**src/rtl/cpu_pkg.sv**
```systemverilog
// Shared CPU front-end definitions: opcode fields, fetch FSM states, fetch payload.
package cpu_pkg;

   localparam int unsigned XLEN            = 32;
   localparam int unsigned IMEM_AW_DEFAULT = 12;
   localparam int unsigned OPC_W           = 6;
   localparam int unsigned JTGT_W          = 26;

   localparam logic [OPC_W-1:0] OP_J             = 6'b000010;
   localparam logic [XLEN-1:0]  RESET_PC_DEFAULT = 32'h0000_0000;

   typedef enum logic {
      RUN   = 1'b0,
      FAULT = 1'b1
   } fetch_state_e;

   // Instruction handed to decode together with its byte address
   typedef struct packed {
      logic [XLEN-1:0] instr;
      logic [XLEN-1:0] pc;
   } fetch_pkt_t;

   // Major opcode field [31:26]
   function automatic logic [OPC_W-1:0] opcode_of(input logic [XLEN-1:0] instr);
      return instr[31:26];
   endfunction

   // Jump word-target field [25:0]
   function automatic logic [JTGT_W-1:0] jtarget_of(input logic [XLEN-1:0] instr);
      return instr[25:0];
   endfunction

endpackage

```
**src/rtl/fetch_next_pc.sv**
```systemverilog
// Next-PC selection: folds unconditional jumps in fetch, otherwise sequential.
module fetch_next_pc
   import cpu_pkg::*;
(
   input  logic [31:0] pc,
   input  logic [31:0] instr,
   output logic [31:0] next_pc_c,
   output logic        is_jump_c
);

   // Jump target keeps the current 256 MiB region; otherwise pc + 4 with wrap
   always_comb begin
      is_jump_c = (opcode_of(instr) == OP_J);
      next_pc_c = pc + 32'd4;
      if (is_jump_c) begin
         next_pc_c = {pc[31:28], jtarget_of(instr), 2'b00};
      end
   end

endmodule

```
**src/rtl/instr_fetch.sv**
```systemverilog
// Instruction fetch: owns the PC, drives IMEM, and presents {instr, pc} to decode
// through a valid/ready output register. Out-of-range PCs park the unit in FAULT
// until a redirect arrives.
module instr_fetch
   import cpu_pkg::*;
#(
   parameter logic [31:0] RESET_PC = RESET_PC_DEFAULT,
   parameter int unsigned IMEM_AW  = IMEM_AW_DEFAULT
) (
   input  logic        clk,
   input  logic        rst,
   output logic [31:0] imem_addr,
   input  logic [31:0] imem_instr,
   output logic        out_valid,
   input  logic        out_ready,
   output logic [31:0] out_instr,
   output logic [31:0] out_pc,
   input  logic        redirect_valid,
   input  logic [31:0] redirect_pc,
   output logic        fault,
   output logic [31:0] fetch_count
);

   localparam int unsigned RANGE_SHIFT = IMEM_AW + 2;

   fetch_state_e state_q, state_d;
   logic [31:0]  pc_q, pc_d;
   logic         valid_q, valid_d;
   fetch_pkt_t   pkt_q, pkt_d;
   logic         fault_q, fault_d;
   logic [31:0]  count_q, count_d;

   logic [31:0]  next_pc_c;
   logic         unused_is_jump_c;
   logic         slot_free_c;
   logic         in_range_c;
   logic         load_c;
   logic         accept_c;

   fetch_next_pc u_next_pc (
      .pc        (pc_q),
      .instr     (imem_instr),
      .next_pc_c (next_pc_c),
      .is_jump_c (unused_is_jump_c)
   );

   // Load qualification; out_ready only matters while an instruction is held
   always_comb begin
      slot_free_c = ~valid_q | out_ready;
      in_range_c  = ((pc_q >> RANGE_SHIFT) == 32'd0);
      accept_c    = valid_q & out_ready;
      load_c      = (state_q == RUN) & slot_free_c & in_range_c & ~redirect_valid;
   end

   // Next-state: redirect wins, then load / drain / fault detection
   always_comb begin
      state_d = state_q;
      pc_d    = pc_q;
      valid_d = valid_q;
      pkt_d   = pkt_q;
      fault_d = fault_q;
      count_d = count_q;

      if (redirect_valid) begin
         // Held instruction is squashed and not counted even if decode took it
         valid_d = 1'b0;
         pc_d    = {redirect_pc[31:2], 2'b00};
         state_d = RUN;
         fault_d = 1'b0;
      end else begin
         if (accept_c) begin
            count_d = count_q + 32'd1;
         end
         if (load_c) begin
            pkt_d.instr = imem_instr;
            pkt_d.pc    = pc_q;
            valid_d     = 1'b1;
            pc_d        = next_pc_c;
         end else begin
            if (accept_c) begin
               valid_d = 1'b0;
            end
            if ((state_q == RUN) && slot_free_c && !in_range_c) begin
               state_d = FAULT;
               fault_d = 1'b1;
            end
         end
      end
   end

   // State registers with synchronous reset
   always_ff @(posedge clk) begin
      if (rst) begin
         state_q <= RUN;
         pc_q    <= RESET_PC;
         valid_q <= 1'b0;
         pkt_q   <= '0;
         fault_q <= 1'b0;
         count_q <= 32'd0;
      end else begin
         state_q <= state_d;
         pc_q    <= pc_d;
         valid_q <= valid_d;
         pkt_q   <= pkt_d;
         fault_q <= fault_d;
         count_q <= count_d;
      end
   end

   // Outputs come straight from flops
   assign imem_addr   = pc_q;
   assign out_valid   = valid_q;
   assign out_instr   = pkt_q.instr;
   assign out_pc      = pkt_q.pc;
   assign fault       = fault_q;
   assign fetch_count = count_q;

endmodule
```
**config.mk**
```make
export PLATFORM = ihp-sg13g2
export DESIGN_NAME = instr_fetch
export DESIGN_NICKNAME = d
export VERILOG_FILES = /design/src/rtl/cpu_pkg.sv /design/src/rtl/fetch_next_pc.sv /design/src/rtl/instr_fetch.sv
export SDC_FILE = /design/constraint.sdc
export NUM_CORES = 1
export LEC_CHECK = 0
export ABC_AREA = 0
export BUFFER_PORTS_ARGS = -buffer_cell sg13g2_buf_2
export CAP_MARGIN = 20
export CORE_MARGIN = 18
export CORE_UTILIZATION = 49
export CTS_CLUSTER_DIAMETER = 100
export DETAILED_ROUTE_END_ITERATION = 6
export PLACE_DENSITY = 0.88
export SLEW_MARGIN = 20
export SYNTH_ARGS = -nofsm -noshare
export SYNTH_HDL_FRONTEND = slang
export SYNTH_HIERARCHICAL = 1
export SYNTH_SLANG_ARGS = --single-unit
```
**constraint.sdc**
```tcl
create_clock -name clk -period 1.4 [get_ports clk]
set_input_delay 0.42 -clock clk [delete_from_list [all_inputs] [get_ports clk]]
set_output_delay 0.42 -clock clk [all_outputs]
set_load 0.05 [all_outputs]
```
==> results of run 1 <==
==> where the power goes <==
| group | internal (mW) | switching, mW |
|---|---|---|
| logic | 0.233 | 0.416 |
| registers | 5.11 | 0.0288 |
| clock network | 3.43 | 1.39 |
==> per-stage QoR <==
stage	cell area [µm²]	worst slack, ns
final	18300	-0.0268
after global routing	18300	-0.125
after CTS	17500	-0.00598
after detailed placement	15800	-0.253
after global placement	15800	-0.204
after floorplan	13200	-0.140
==> layout make-up <==
class	count	area share (%)
Sequential cell	130	35.0
Multi-Input combinational cell	531	30.1
Timing Repair Buffer	354	20.4
Clock buffer	54	8.43
Tie cell	130	5.17
Inverter	26	0.775
Clock inverter	2	0.0596
==> cells in the final DEF, fill, tap and decap left out, drive strengths merged, types with 15 or more instances in the layout <==
master,netlist,final
buf,54,408
nand2,158,158
tiehi,1,130
dfrbpq,130,130
a21oi,58,58
nor2,50,50
xor2,37,37
o21ai,32,32
inv,26,28
and2,28,28
nor3,28,28
nand4,23,23
nor4,23,23
nand3,20,20
a221oi,18,18
nor2b,16,16
xnor2,15,15
==> state kept, by name, summed over array words and instances, names as in the netlist <==
name         cells
fetch_count     32
fault            1
out_pc          32
out_valid        1
out_instr       32
imem_addr       32
==> worst min-delay path, delay by kind of cell <==
family | cells | cell delay (ns)
buf+inv | 1 | 0.07
compound gates | 1 | 0.04
simple gates | 1 | 0.04
==> timing repair <==
item	4_1_cts	5_1_grt
setup endpoints to repair	65	101
gates resized for setup	9	109
pin swaps	5	57
setup buffers	4	11
==> metal layers <==
metal / up-vias / global-route usage [%]
Metal1: 3465 / -
Metal2: 3072 / 28.1
Metal3: 329 / 14.7
Metal4: 7 / 0.771
Metal5: - / 0
==> worst max-delay path by stage <==
stage                                     from                          to  slack, ns  cells past startpoint
global placement                imem_instr[28]   imem_addr[2]$_SDFFE_PP0P_      -0.20                     10
CTS                  imem_addr[5]$_SDFFE_PP0P_  imem_addr[15]$_SDFFE_PP0P_     -0.006                      9
global route        imem_addr[17]$_SDFFE_PP0P_  imem_addr[30]$_SDFFE_PP0P_      -0.13                      8
floorplan           imem_addr[10]$_SDFFE_PP0P_  imem_addr[31]$_SDFFE_PP0P_      -0.14                      9
detailed placement              imem_instr[28]   imem_addr[4]$_SDFFE_PP0P_      -0.25                     10
finish               imem_addr[5]$_SDFFE_PP0P_  imem_addr[16]$_SDFFE_PP0P_      -0.03                      9
==> cells by family (layout without fill, tap and decap cells) <==
kind of cell | Yosys count | after routing | synth area share, %
and+or+nand+nor | 367 | 367 | 26.1
DFF | 130 | 130 | 52.2
AOI/OAI and AO/OA | 108 | 108 | 8.84
buffers and inverters | 80 | 436 | 6.04
xor gates and xnor gates | 52 | 52 | 6.19
muxes | 4 | 4 | 0.595
other | 1 | 130 | 0.0595
==> impl_metrics.py, run 1 <==
metrics = {
    "status": {
        "status": "finished, violations left",
        "violations": "max-fanout violations, negative setup slack",
    },
    "critical_path": {
        "reg2reg_depth": 9,
        "worst-path-buf-inv": 2,
        "r2r_start": "imem_addr[5]$_SDFFE_PP0P_",
        "worstPathCellList": "nand4_1 > buf_4 > nor3_2 > buf_8 > nand4_1 > xor2_1 > o21ai_1 > nand2_1 > a221oi_1",
        "end_kind": "register",
        "required_ns": 1.61,
        "crit_type": "reg2reg",
        "arrival_ns": 1.64,
        "critPathLaunchType": "register",
        "r2r_slack_ns": -0.03,
        "path_delay_family": "simple AND/OR/NAND/NOR gates",
        "path_max_fanout": 8,
        "slowest_stage": "dfrbpq_2",
        "r2r_end": "imem_addr[16]$_SDFFE_PP0P_",
        "path_common_cell": "nand4_1",
        "max_stage_delay_ns": 0.18,
    },
    "hold_path": {
        "hold_path_depth": 3,
        "holdCritPathClass": "in2reg",
        "hp-start": "imem_instr[15]",
        "hold_end": "out_instr[15]$_SDFFE_PP0P_",
    },
    "clock_network": {
        "cts_root_buf": "buf_8",
        "cts.sinks": 130,
        "cts_buffer_depth": 3,
        "clkTransAtPathRegs_ns": 0.03,
        "insertion_delay_ns": 0.37,
        "cts_tree": "built",
        "cts_hold_buf": 0,
        "numCtsBuffers": 49,
        "htreeDepth": 5,
    },
    "pwr": {
        "p_leak_nw": 542,
        "p_per_area_nw_per_um2": 581,
        "ir_worst_vdd_uv": 26500,
        "power_mw": 10.6,
    },
    "grt": {
        "grt_max_degree": 17,
        "grt_usage_pct": 10.5,
        "gr-total-overflow": 0,
        "grt_pass1_wl_mm": 45.3,
        "antenna_found_initial": 0,
        "first_global_vias": 6668,
    },
    "synthesis": {
        "yosys_warnings": 4,
        "synthCells": 742,
        "synth_area_leaders": "dfrbpq_1 52%, nand2_1 9.4%, xor2_1 4.4%",
        "yosys.area.top_type_share_pct": 52.2,
        "ys_seq_elements": 130,
        "synth_top_cells_by_count": "158 x nand2_1, 130 x dfrbpq_1, 58 x a21oi_1, 49 x nor2_1, 37 x xor2_1",
        "synth-main-ff-cell": "dfrbpq_1",
        "yosysMostFrequentCell": "nand2_1",
        "avgSynthCellArea_um2": 16.4,
        "syn_area_um2": 12200,
        "synth.distinct_cells": 31,
        "synth-seq-area-share_pct": 52.2,
        "yosys.area.top_type": "dfrbpq_1",
    },
    "finish": {
        "antenna_cells": 0,
        "fillers": 1010,
        "layout-drive-gt1-share_pct": 33.9,
        "ff_latch_area_um2": 6400,
        "fin_cells": 1227,
        "syn_to_final_growth_pct": 49.8,
        "final_util_pct": 74.9,
        "nets": 1290,
        "multiInputGateArea_um2": 5500,
    },
    "timing": {
        "whs_ns": 0.235,
        "finalCriticalPeriod_ns": 1.43,
        "fin_worst_skew_ns": 0.00786,
        "drv_slew": 0,
        "timing.fmax_mhz": 701,
        "fin_setup_tns_ns": -0.0663,
        "rsz0062_at_grt": "yes",
        "hold_violations": 0,
        "worstMarginPinSlew_ns": 0.304,
        "fanout_violations": 1,
        "min_period_over_period_pct": 102,
        "worst_slack_ns": -0.0268,
        "final-setup-viol-count": 5,
        "relSlewSlack_pct": 87.9,
    },
    "die": {
        "design.die.area_um2": 37500,
        "die_height_um": 194,
        "start_util_pct": 50.0,
        "die_w_um": 194,
        "io_pins": 198,
        "tapCellCount": 0,
        "rows": 41,
        "coreArea_um2": 24400,
    },
    "drt": {
        "vias": 6873,
        "wl_per_cell_um": 25.9,
        "top_layer_used": "Metal5",
        "drc": 0,
        "wl_metal2_mm": 17.4,
        "dr.pass1.iters": 5,
        "drt_iter0_markers": 560,
        "ant_nets": 0,
        "routed-wl-metal3_mm": 12.0,
        "vias_per_cell": 5.60,
        "routed_wl_mm": 31.8,
        "dr_wl_metal4_mm": 2.28,
    },
    "run": {
        "drv_cap": 0,
    },
    "place": {
        "io_buffers": 195,
        "dp_hpwl_mm": 23.3,
        "place.gp.congestion": 0.553,
        "numPlacedInstances": 1156,
    },
}
Note: power is estimated with default switching activity, not from simulation.
==> run 2, diff against run 1 <==
CORE_UTILIZATION = 58   (was 49)
PLACE_DENSITY = 0.95   (was 0.88)
clock period = 1.8 ns   (was 1.4 ns; I/O delays follow)
==> impl_metrics.py, run 2 (synthesis gave the netlist of run 1 again) <==
metrics = {
    "place": {
        "place.gp.congestion": 0.552,
        "io_buffers": 195,
        "placed_area_um2": 15100,
        "post-place-ws_ns": 0.0231,
        "dp_hpwl_mm": 22.4,
    },
    "status": {
        "violations": "max-fanout violations",
        "status": "finished, violations left",
    },
    "pwr": {
        "power.switching_mw": 1.39,
        "swShare_pct": 17.1,
        "p_leak_nw": 383,
        "pwr-share-seq_pct": 49.3,
        "power_mw": 8.13,
        "clock_power_share_pct": 45.6,
        "p_per_area_nw_per_um2": 489,
        "ir_worst_vdd_uv": 8910,
        "p_int_mw": 6.74,
        "combinationalPowerShare_pct": 5.1,
    },
    "hold_path": {
        "hold_path_depth": 1,
        "holdCritPathClass": "reg2reg",
    },
    "clock_network": {
        "clkTransAtPathRegs_ns": 0.02,
        "insertion_delay_ns": 0.36,
        "cts_buffer_depth": 3,
        "numCtsBuffers": 49,
        "cts_root_buf": "buf_8",
        "cts_tree": "built",
        "cts_hold_buf": 0,
        "htreeDepth": 5,
        "cts.sinks": 130,
    },
    "grt": {
        "antenna_found_initial": 0,
        "grt_pass1_wl_mm": 45.3,
        "first_global_vias": 6451,
        "grt_usage_pct": 11.8,
        "grt_max_degree": 17,
        "gr-total-overflow": 0,
    },
    "finish": {
        "final_common_cell": "buf_2",
        "layout-drive-gt1-share_pct": 23.4,
        "fillers": 824,
        "ff_latch_area_um2": 6370,
        "layout_common_cells": "206 x buf_2, 158 x nand2_1, 130 x dfrbpq_1, 130 x tiehi, 75 x buf_1",
        "stdcell_area_um2": 16600,
        "syn_to_final_growth_pct": 36.2,
        "nets": 1224,
        "antenna_cells": 0,
        "multiInputGateArea_um2": 5080,
    },
    "critical_path": {
        "path_max_fanout": 6,
        "critPathLaunchType": "register",
        "crit_type": "reg2reg",
        "arrival_ns": 1.86,
        "required_ns": 2.02,
        "reg2reg_depth": 9,
        "end_kind": "register",
    },
    "timing": {
        "worstMarginPinSlew_ns": 0.352,
        "drv_slew": 0,
        "min_period_over_period_pct": 91.5,
        "final-setup-viol-count": 0,
        "hold_violations": 0,
        "finalCriticalPeriod_ns": 1.65,
        "fanout_violations": 1,
        "timing.fmax_mhz": 607,
        "fin_worst_skew_ns": 0.00549,
        "worst_slack_ns": 0.152,
        "fin_setup_tns_ns": 0,
        "relSlewSlack_pct": 85.9,
        "rsz0062_at_grt": "no",
    },
    "drt": {
        "ant_nets": 0,
        "drc": 0,
        "drt_iter0_markers": 465,
        "routed_wl_mm": 29.4,
        "dr.pass1.iters": 5,
        "vias": 6551,
        "vias_per_cell": 5.67,
        "wl_per_cell_um": 25.5,
    },
    "run": {
        "drv_cap": 0,
    },
    "die": {
        "start_util_pct": 58.8,
        "coreArea_um2": 20800,
        "die_w_um": 181,
        "io_pins": 198,
        "tapCellCount": 0,
        "design.die.area_um2": 32800,
        "die_height_um": 181,
        "rows": 38,
    },
}
[run 2: power by group through the flow]
stage,Sequential [mW],Clock [mW],Combinational [mW]
floorplan,4.11,0,0.164
global placement,4.03,0,0.387
detailed placement,4.04,0,0.397
CTS,4.01,3.71,0.404
global route,4.01,3.85,0.450
finish,4.01,3.71,0.415
[run 2: final timing paths]
check	startpoint	end	slack (ns)
setup / recovery	imem_addr[4]$_SDFFE_PP0P_	imem_addr[29]$_SDFFE_PP0P_	0.15
hold / removal	out_pc[26]$_SDFFE_PP0P_	out_pc[26]$_SDFFE_PP0P_	0.27
hold reg to reg	out_pc[26]$_SDFFE_PP0P_	out_pc[26]$_SDFFE_PP0P_	0.27
setup reg to reg	imem_addr[4]$_SDFFE_PP0P_	imem_addr[29]$_SDFFE_PP0P_	0.15
[run 2: what timing repair did]
action	CTS	global route
resized for setup	0	1
setup buffers	0	3
setup endpoints to repair	0	9
[run 2: stage by stage]
step                std cells  hold WS, ns  util [%]
floorplan                 871        0.412         -
global placement         1102        0.263      72.5
detailed placement       1102        0.266      72.5
CTS                      1153        0.272      79.8
global route             1156        0.281      80.0
finish                   1156        0.270      80.0
[run 2: layout make-up]
type                    instances  area share [%]
tie cells                     130            5.68
repair buffers                288            15.4
inverters                      26           0.852
clock buffers                  49            9.05
clock inverters                 2          0.0655
flip-flops and latches        130            38.3
multi-input cells             531            30.6
[run 2: routing by layer]
metal / routed length (µm) / global-route usage (%)
Metal5: 0 / 0
Metal4: 1620 / 0.547
Metal3: 11100 / 15.7
Metal2: 16700 / 33.3
[run 2: critical path, cell delays in order, from the launching register on]
cell and delay (ns):
dfrbpq_1 0.26, nand4_1 0.14, buf_2 0.14, or4_1 0.28, nor4_2 0.21, buf_2 0.14
nand2_1 0.07, xnor2_1 0.09, nand2_1 0.07, a221oi_1 0.11
==> run 3, diff against run 2 <==
CELL_PAD_IN_SITES_DETAIL_PLACEMENT = 0   (was default)
CELL_PAD_IN_SITES_GLOBAL_PLACEMENT = 2   (was default)
CORE_UTILIZATION = 37   (was 58)
GPL_ROUTABILITY_DRIVEN = 0   (was default)
==> impl_metrics.py, run 3 (synthesis gave the netlist of run 1 again) <==
metrics = {
    "status": {
        "status": "finished, violations left",
        "violations": "max-fanout violations",
    },
    "hold_path": {
        "hold_path_depth": 1,
        "hp-start": "out_pc[16]$_SDFFE_PP0P_",
        "holdCritPathClass": "reg2reg",
    },
    "finish": {
        "fillers": 1894,
        "final_common_cell": "buf_2",
        "ff_latch_area_um2": 6370,
        "layout-drive-gt1-share_pct": 23.8,
        "multiInputGateArea_um2": 5090,
        "nets": 1230,
        "layout_common_cells": "206 x buf_2, 157 x nand2_1, 130 x dfrbpq_1, 130 x tiehi, 76 x buf_1",
        "syn_to_final_growth_pct": 36.8,
        "antenna_cells": 0,
    },
    "timing": {
        "fin_worst_skew_ns": 0.0163,
        "worstMarginPinSlew_ns": 0.316,
        "hold_violations": 0,
        "fin_setup_tns_ns": 0,
        "rsz0062_at_grt": "no",
        "fanout_violations": 1,
        "min_period_over_period_pct": 91.1,
        "relSlewSlack_pct": 87.4,
        "timing.fmax_mhz": 610,
        "worst_slack_ns": 0.161,
        "drv_slew": 0,
        "final-setup-viol-count": 0,
        "finalCriticalPeriod_ns": 1.64,
    },
    "pwr": {
        "p_leak_nw": 1050,
        "p_per_area_nw_per_um2": 487,
        "power_mw": 8.13,
        "clock_power_share_pct": 45.7,
        "swShare_pct": 17.0,
        "ir_worst_vdd_uv": 5250,
        "p_int_mw": 6.75,
        "pwr-share-seq_pct": 49.2,
        "combinationalPowerShare_pct": 5.1,
        "power.switching_mw": 1.39,
    },
    "critical_path": {
        "reg2reg_depth": 7,
        "end_kind": "register",
        "max_stage_delay_ns": 0.26,
        "path_max_fanout": 5,
        "crit_type": "reg2reg",
        "worstPathCellList": "and4_1 > nand4_1 > nor4_2 > nand4_1 > xnor2_1 > nand2_1 > a221oi_1",
        "crit_start": "imem_addr[17]$_SDFFE_PP0P_",
        "critPathLaunchType": "register",
        "arrival_ns": 1.86,
        "path_common_cell": "nand4_1",
        "required_ns": 2.02,
        "slowest_stage": "dfrbpq_1",
        "r2r_start": "imem_addr[17]$_SDFFE_PP0P_",
    },
    "die": {
        "tapCellCount": 0,
        "die_height_um": 218,
        "design.die.area_um2": 47300,
        "rows": 47,
        "start_util_pct": 37.9,
        "io_pins": 198,
        "die_w_um": 218,
        "coreArea_um2": 32100,
    },
    "place": {
        "io_buffers": 195,
        "post-place-ws_ns": 0.0165,
        "dp_hpwl_mm": 22.8,
    },
    "clock_network": {
        "cts.sinks": 130,
        "cts_root_buf": "buf_8",
        "numCtsBuffers": 49,
        "htreeDepth": 5,
        "cts_tree": "built",
        "cts_hold_buf": 0,
        "cts_buffer_depth": 3,
        "insertion_delay_ns": 0.38,
        "clkTransAtPathRegs_ns": 0.03,
    },
    "drt": {
        "dr.pass1.iters": 4,
        "wl_per_cell_um": 24.8,
        "ant_nets": 0,
        "routed-wl-metal3_mm": 12.9,
        "dr_wl_metal4_um": 486,
        "vias": 6100,
        "top_layer_used": "Metal4",
        "drt_iter0_markers": 273,
        "drc": 0,
        "wl_metal2_mm": 15.4,
        "routed_wl_mm": 28.8,
        "vias_per_cell": 5.25,
    },
    "grt": {
        "grt_pass1_wl_mm": 44.6,
        "antenna_found_initial": 0,
        "gr-total-overflow": 0,
        "grt_max_degree": 17,
        "first_global_vias": 6473,
        "grt_usage_pct": 8.18,
    },
    "run": {
        "drv_cap": 0,
    },
}
==> run 3: metal layers <==
layer / vias up / track usage, %
Metal5: - / 0
Metal4: 0 / 0.0926
Metal3: 74 / 13.2
Metal2: 2707 / 20.2
Metal1: 3319 / -
==> run 3: stage by stage <==
stage	utilization, %	cells	hold WS (ns)	instance area (µm²)
after floorplan	-	871	0.412	13100
after CTS	51.7	1155	0.271	16600
after global placement	47.0	1104	0.263	15100
after detailed placement	47.0	1104	0.264	15100
after global routing	51.9	1162	0.279	16700
final	51.9	1162	0.267	16700
==> run 3: power groups by stage <==
stage	Combinational (mW)	Clock, mW	Sequential, mW
2_1_floorplan	0.164	0	4.11
3_3_place_gp	0.406	0	4.03
3_5_place_dp	0.408	0	4.03
4_1_cts	0.409	3.78	4.00
5_1_grt	0.456	3.95	4.01
6_report	0.413	3.72	4.00
==> run 3: final cells by class <==
class	instances	area share, %
Clock buffer	49	9.01
Tie cell	130	5.65
Sequential cell	130	38.2
Multi-Input combinational cell	531	30.5
Timing Repair Buffer	294	15.8
Clock inverter	2	0.0652
Inverter	26	0.848
==> run 3: path summary, 6_finish.rpt <==
check,end,slack (ns)
worst max register to register,imem_addr[31]$_SDFFE_PP0P_,0.16
worst min-delay path,out_pc[16]$_SDFFE_PP0P_,0.27
worst max-delay path,imem_addr[31]$_SDFFE_PP0P_,0.16
worst min register to register,out_pc[16]$_SDFFE_PP0P_,0.27
==> run 3: what timing repair did <==
item	CTS	global route
gates resized for setup	0	1
setup buffers	0	7
hold endpoints to repair	0	0
endpoints found under the setup margin	0	8
==> run 3: critical path: cells and delay by family (launching register included) <==
family	cells	cell delay [ns]
AND/OR/NAND/NOR	5	1.01
AO/OA/AOI/OAI	1	0.12
flip-flops	1	0.26
XOR/XNOR	1	0.10
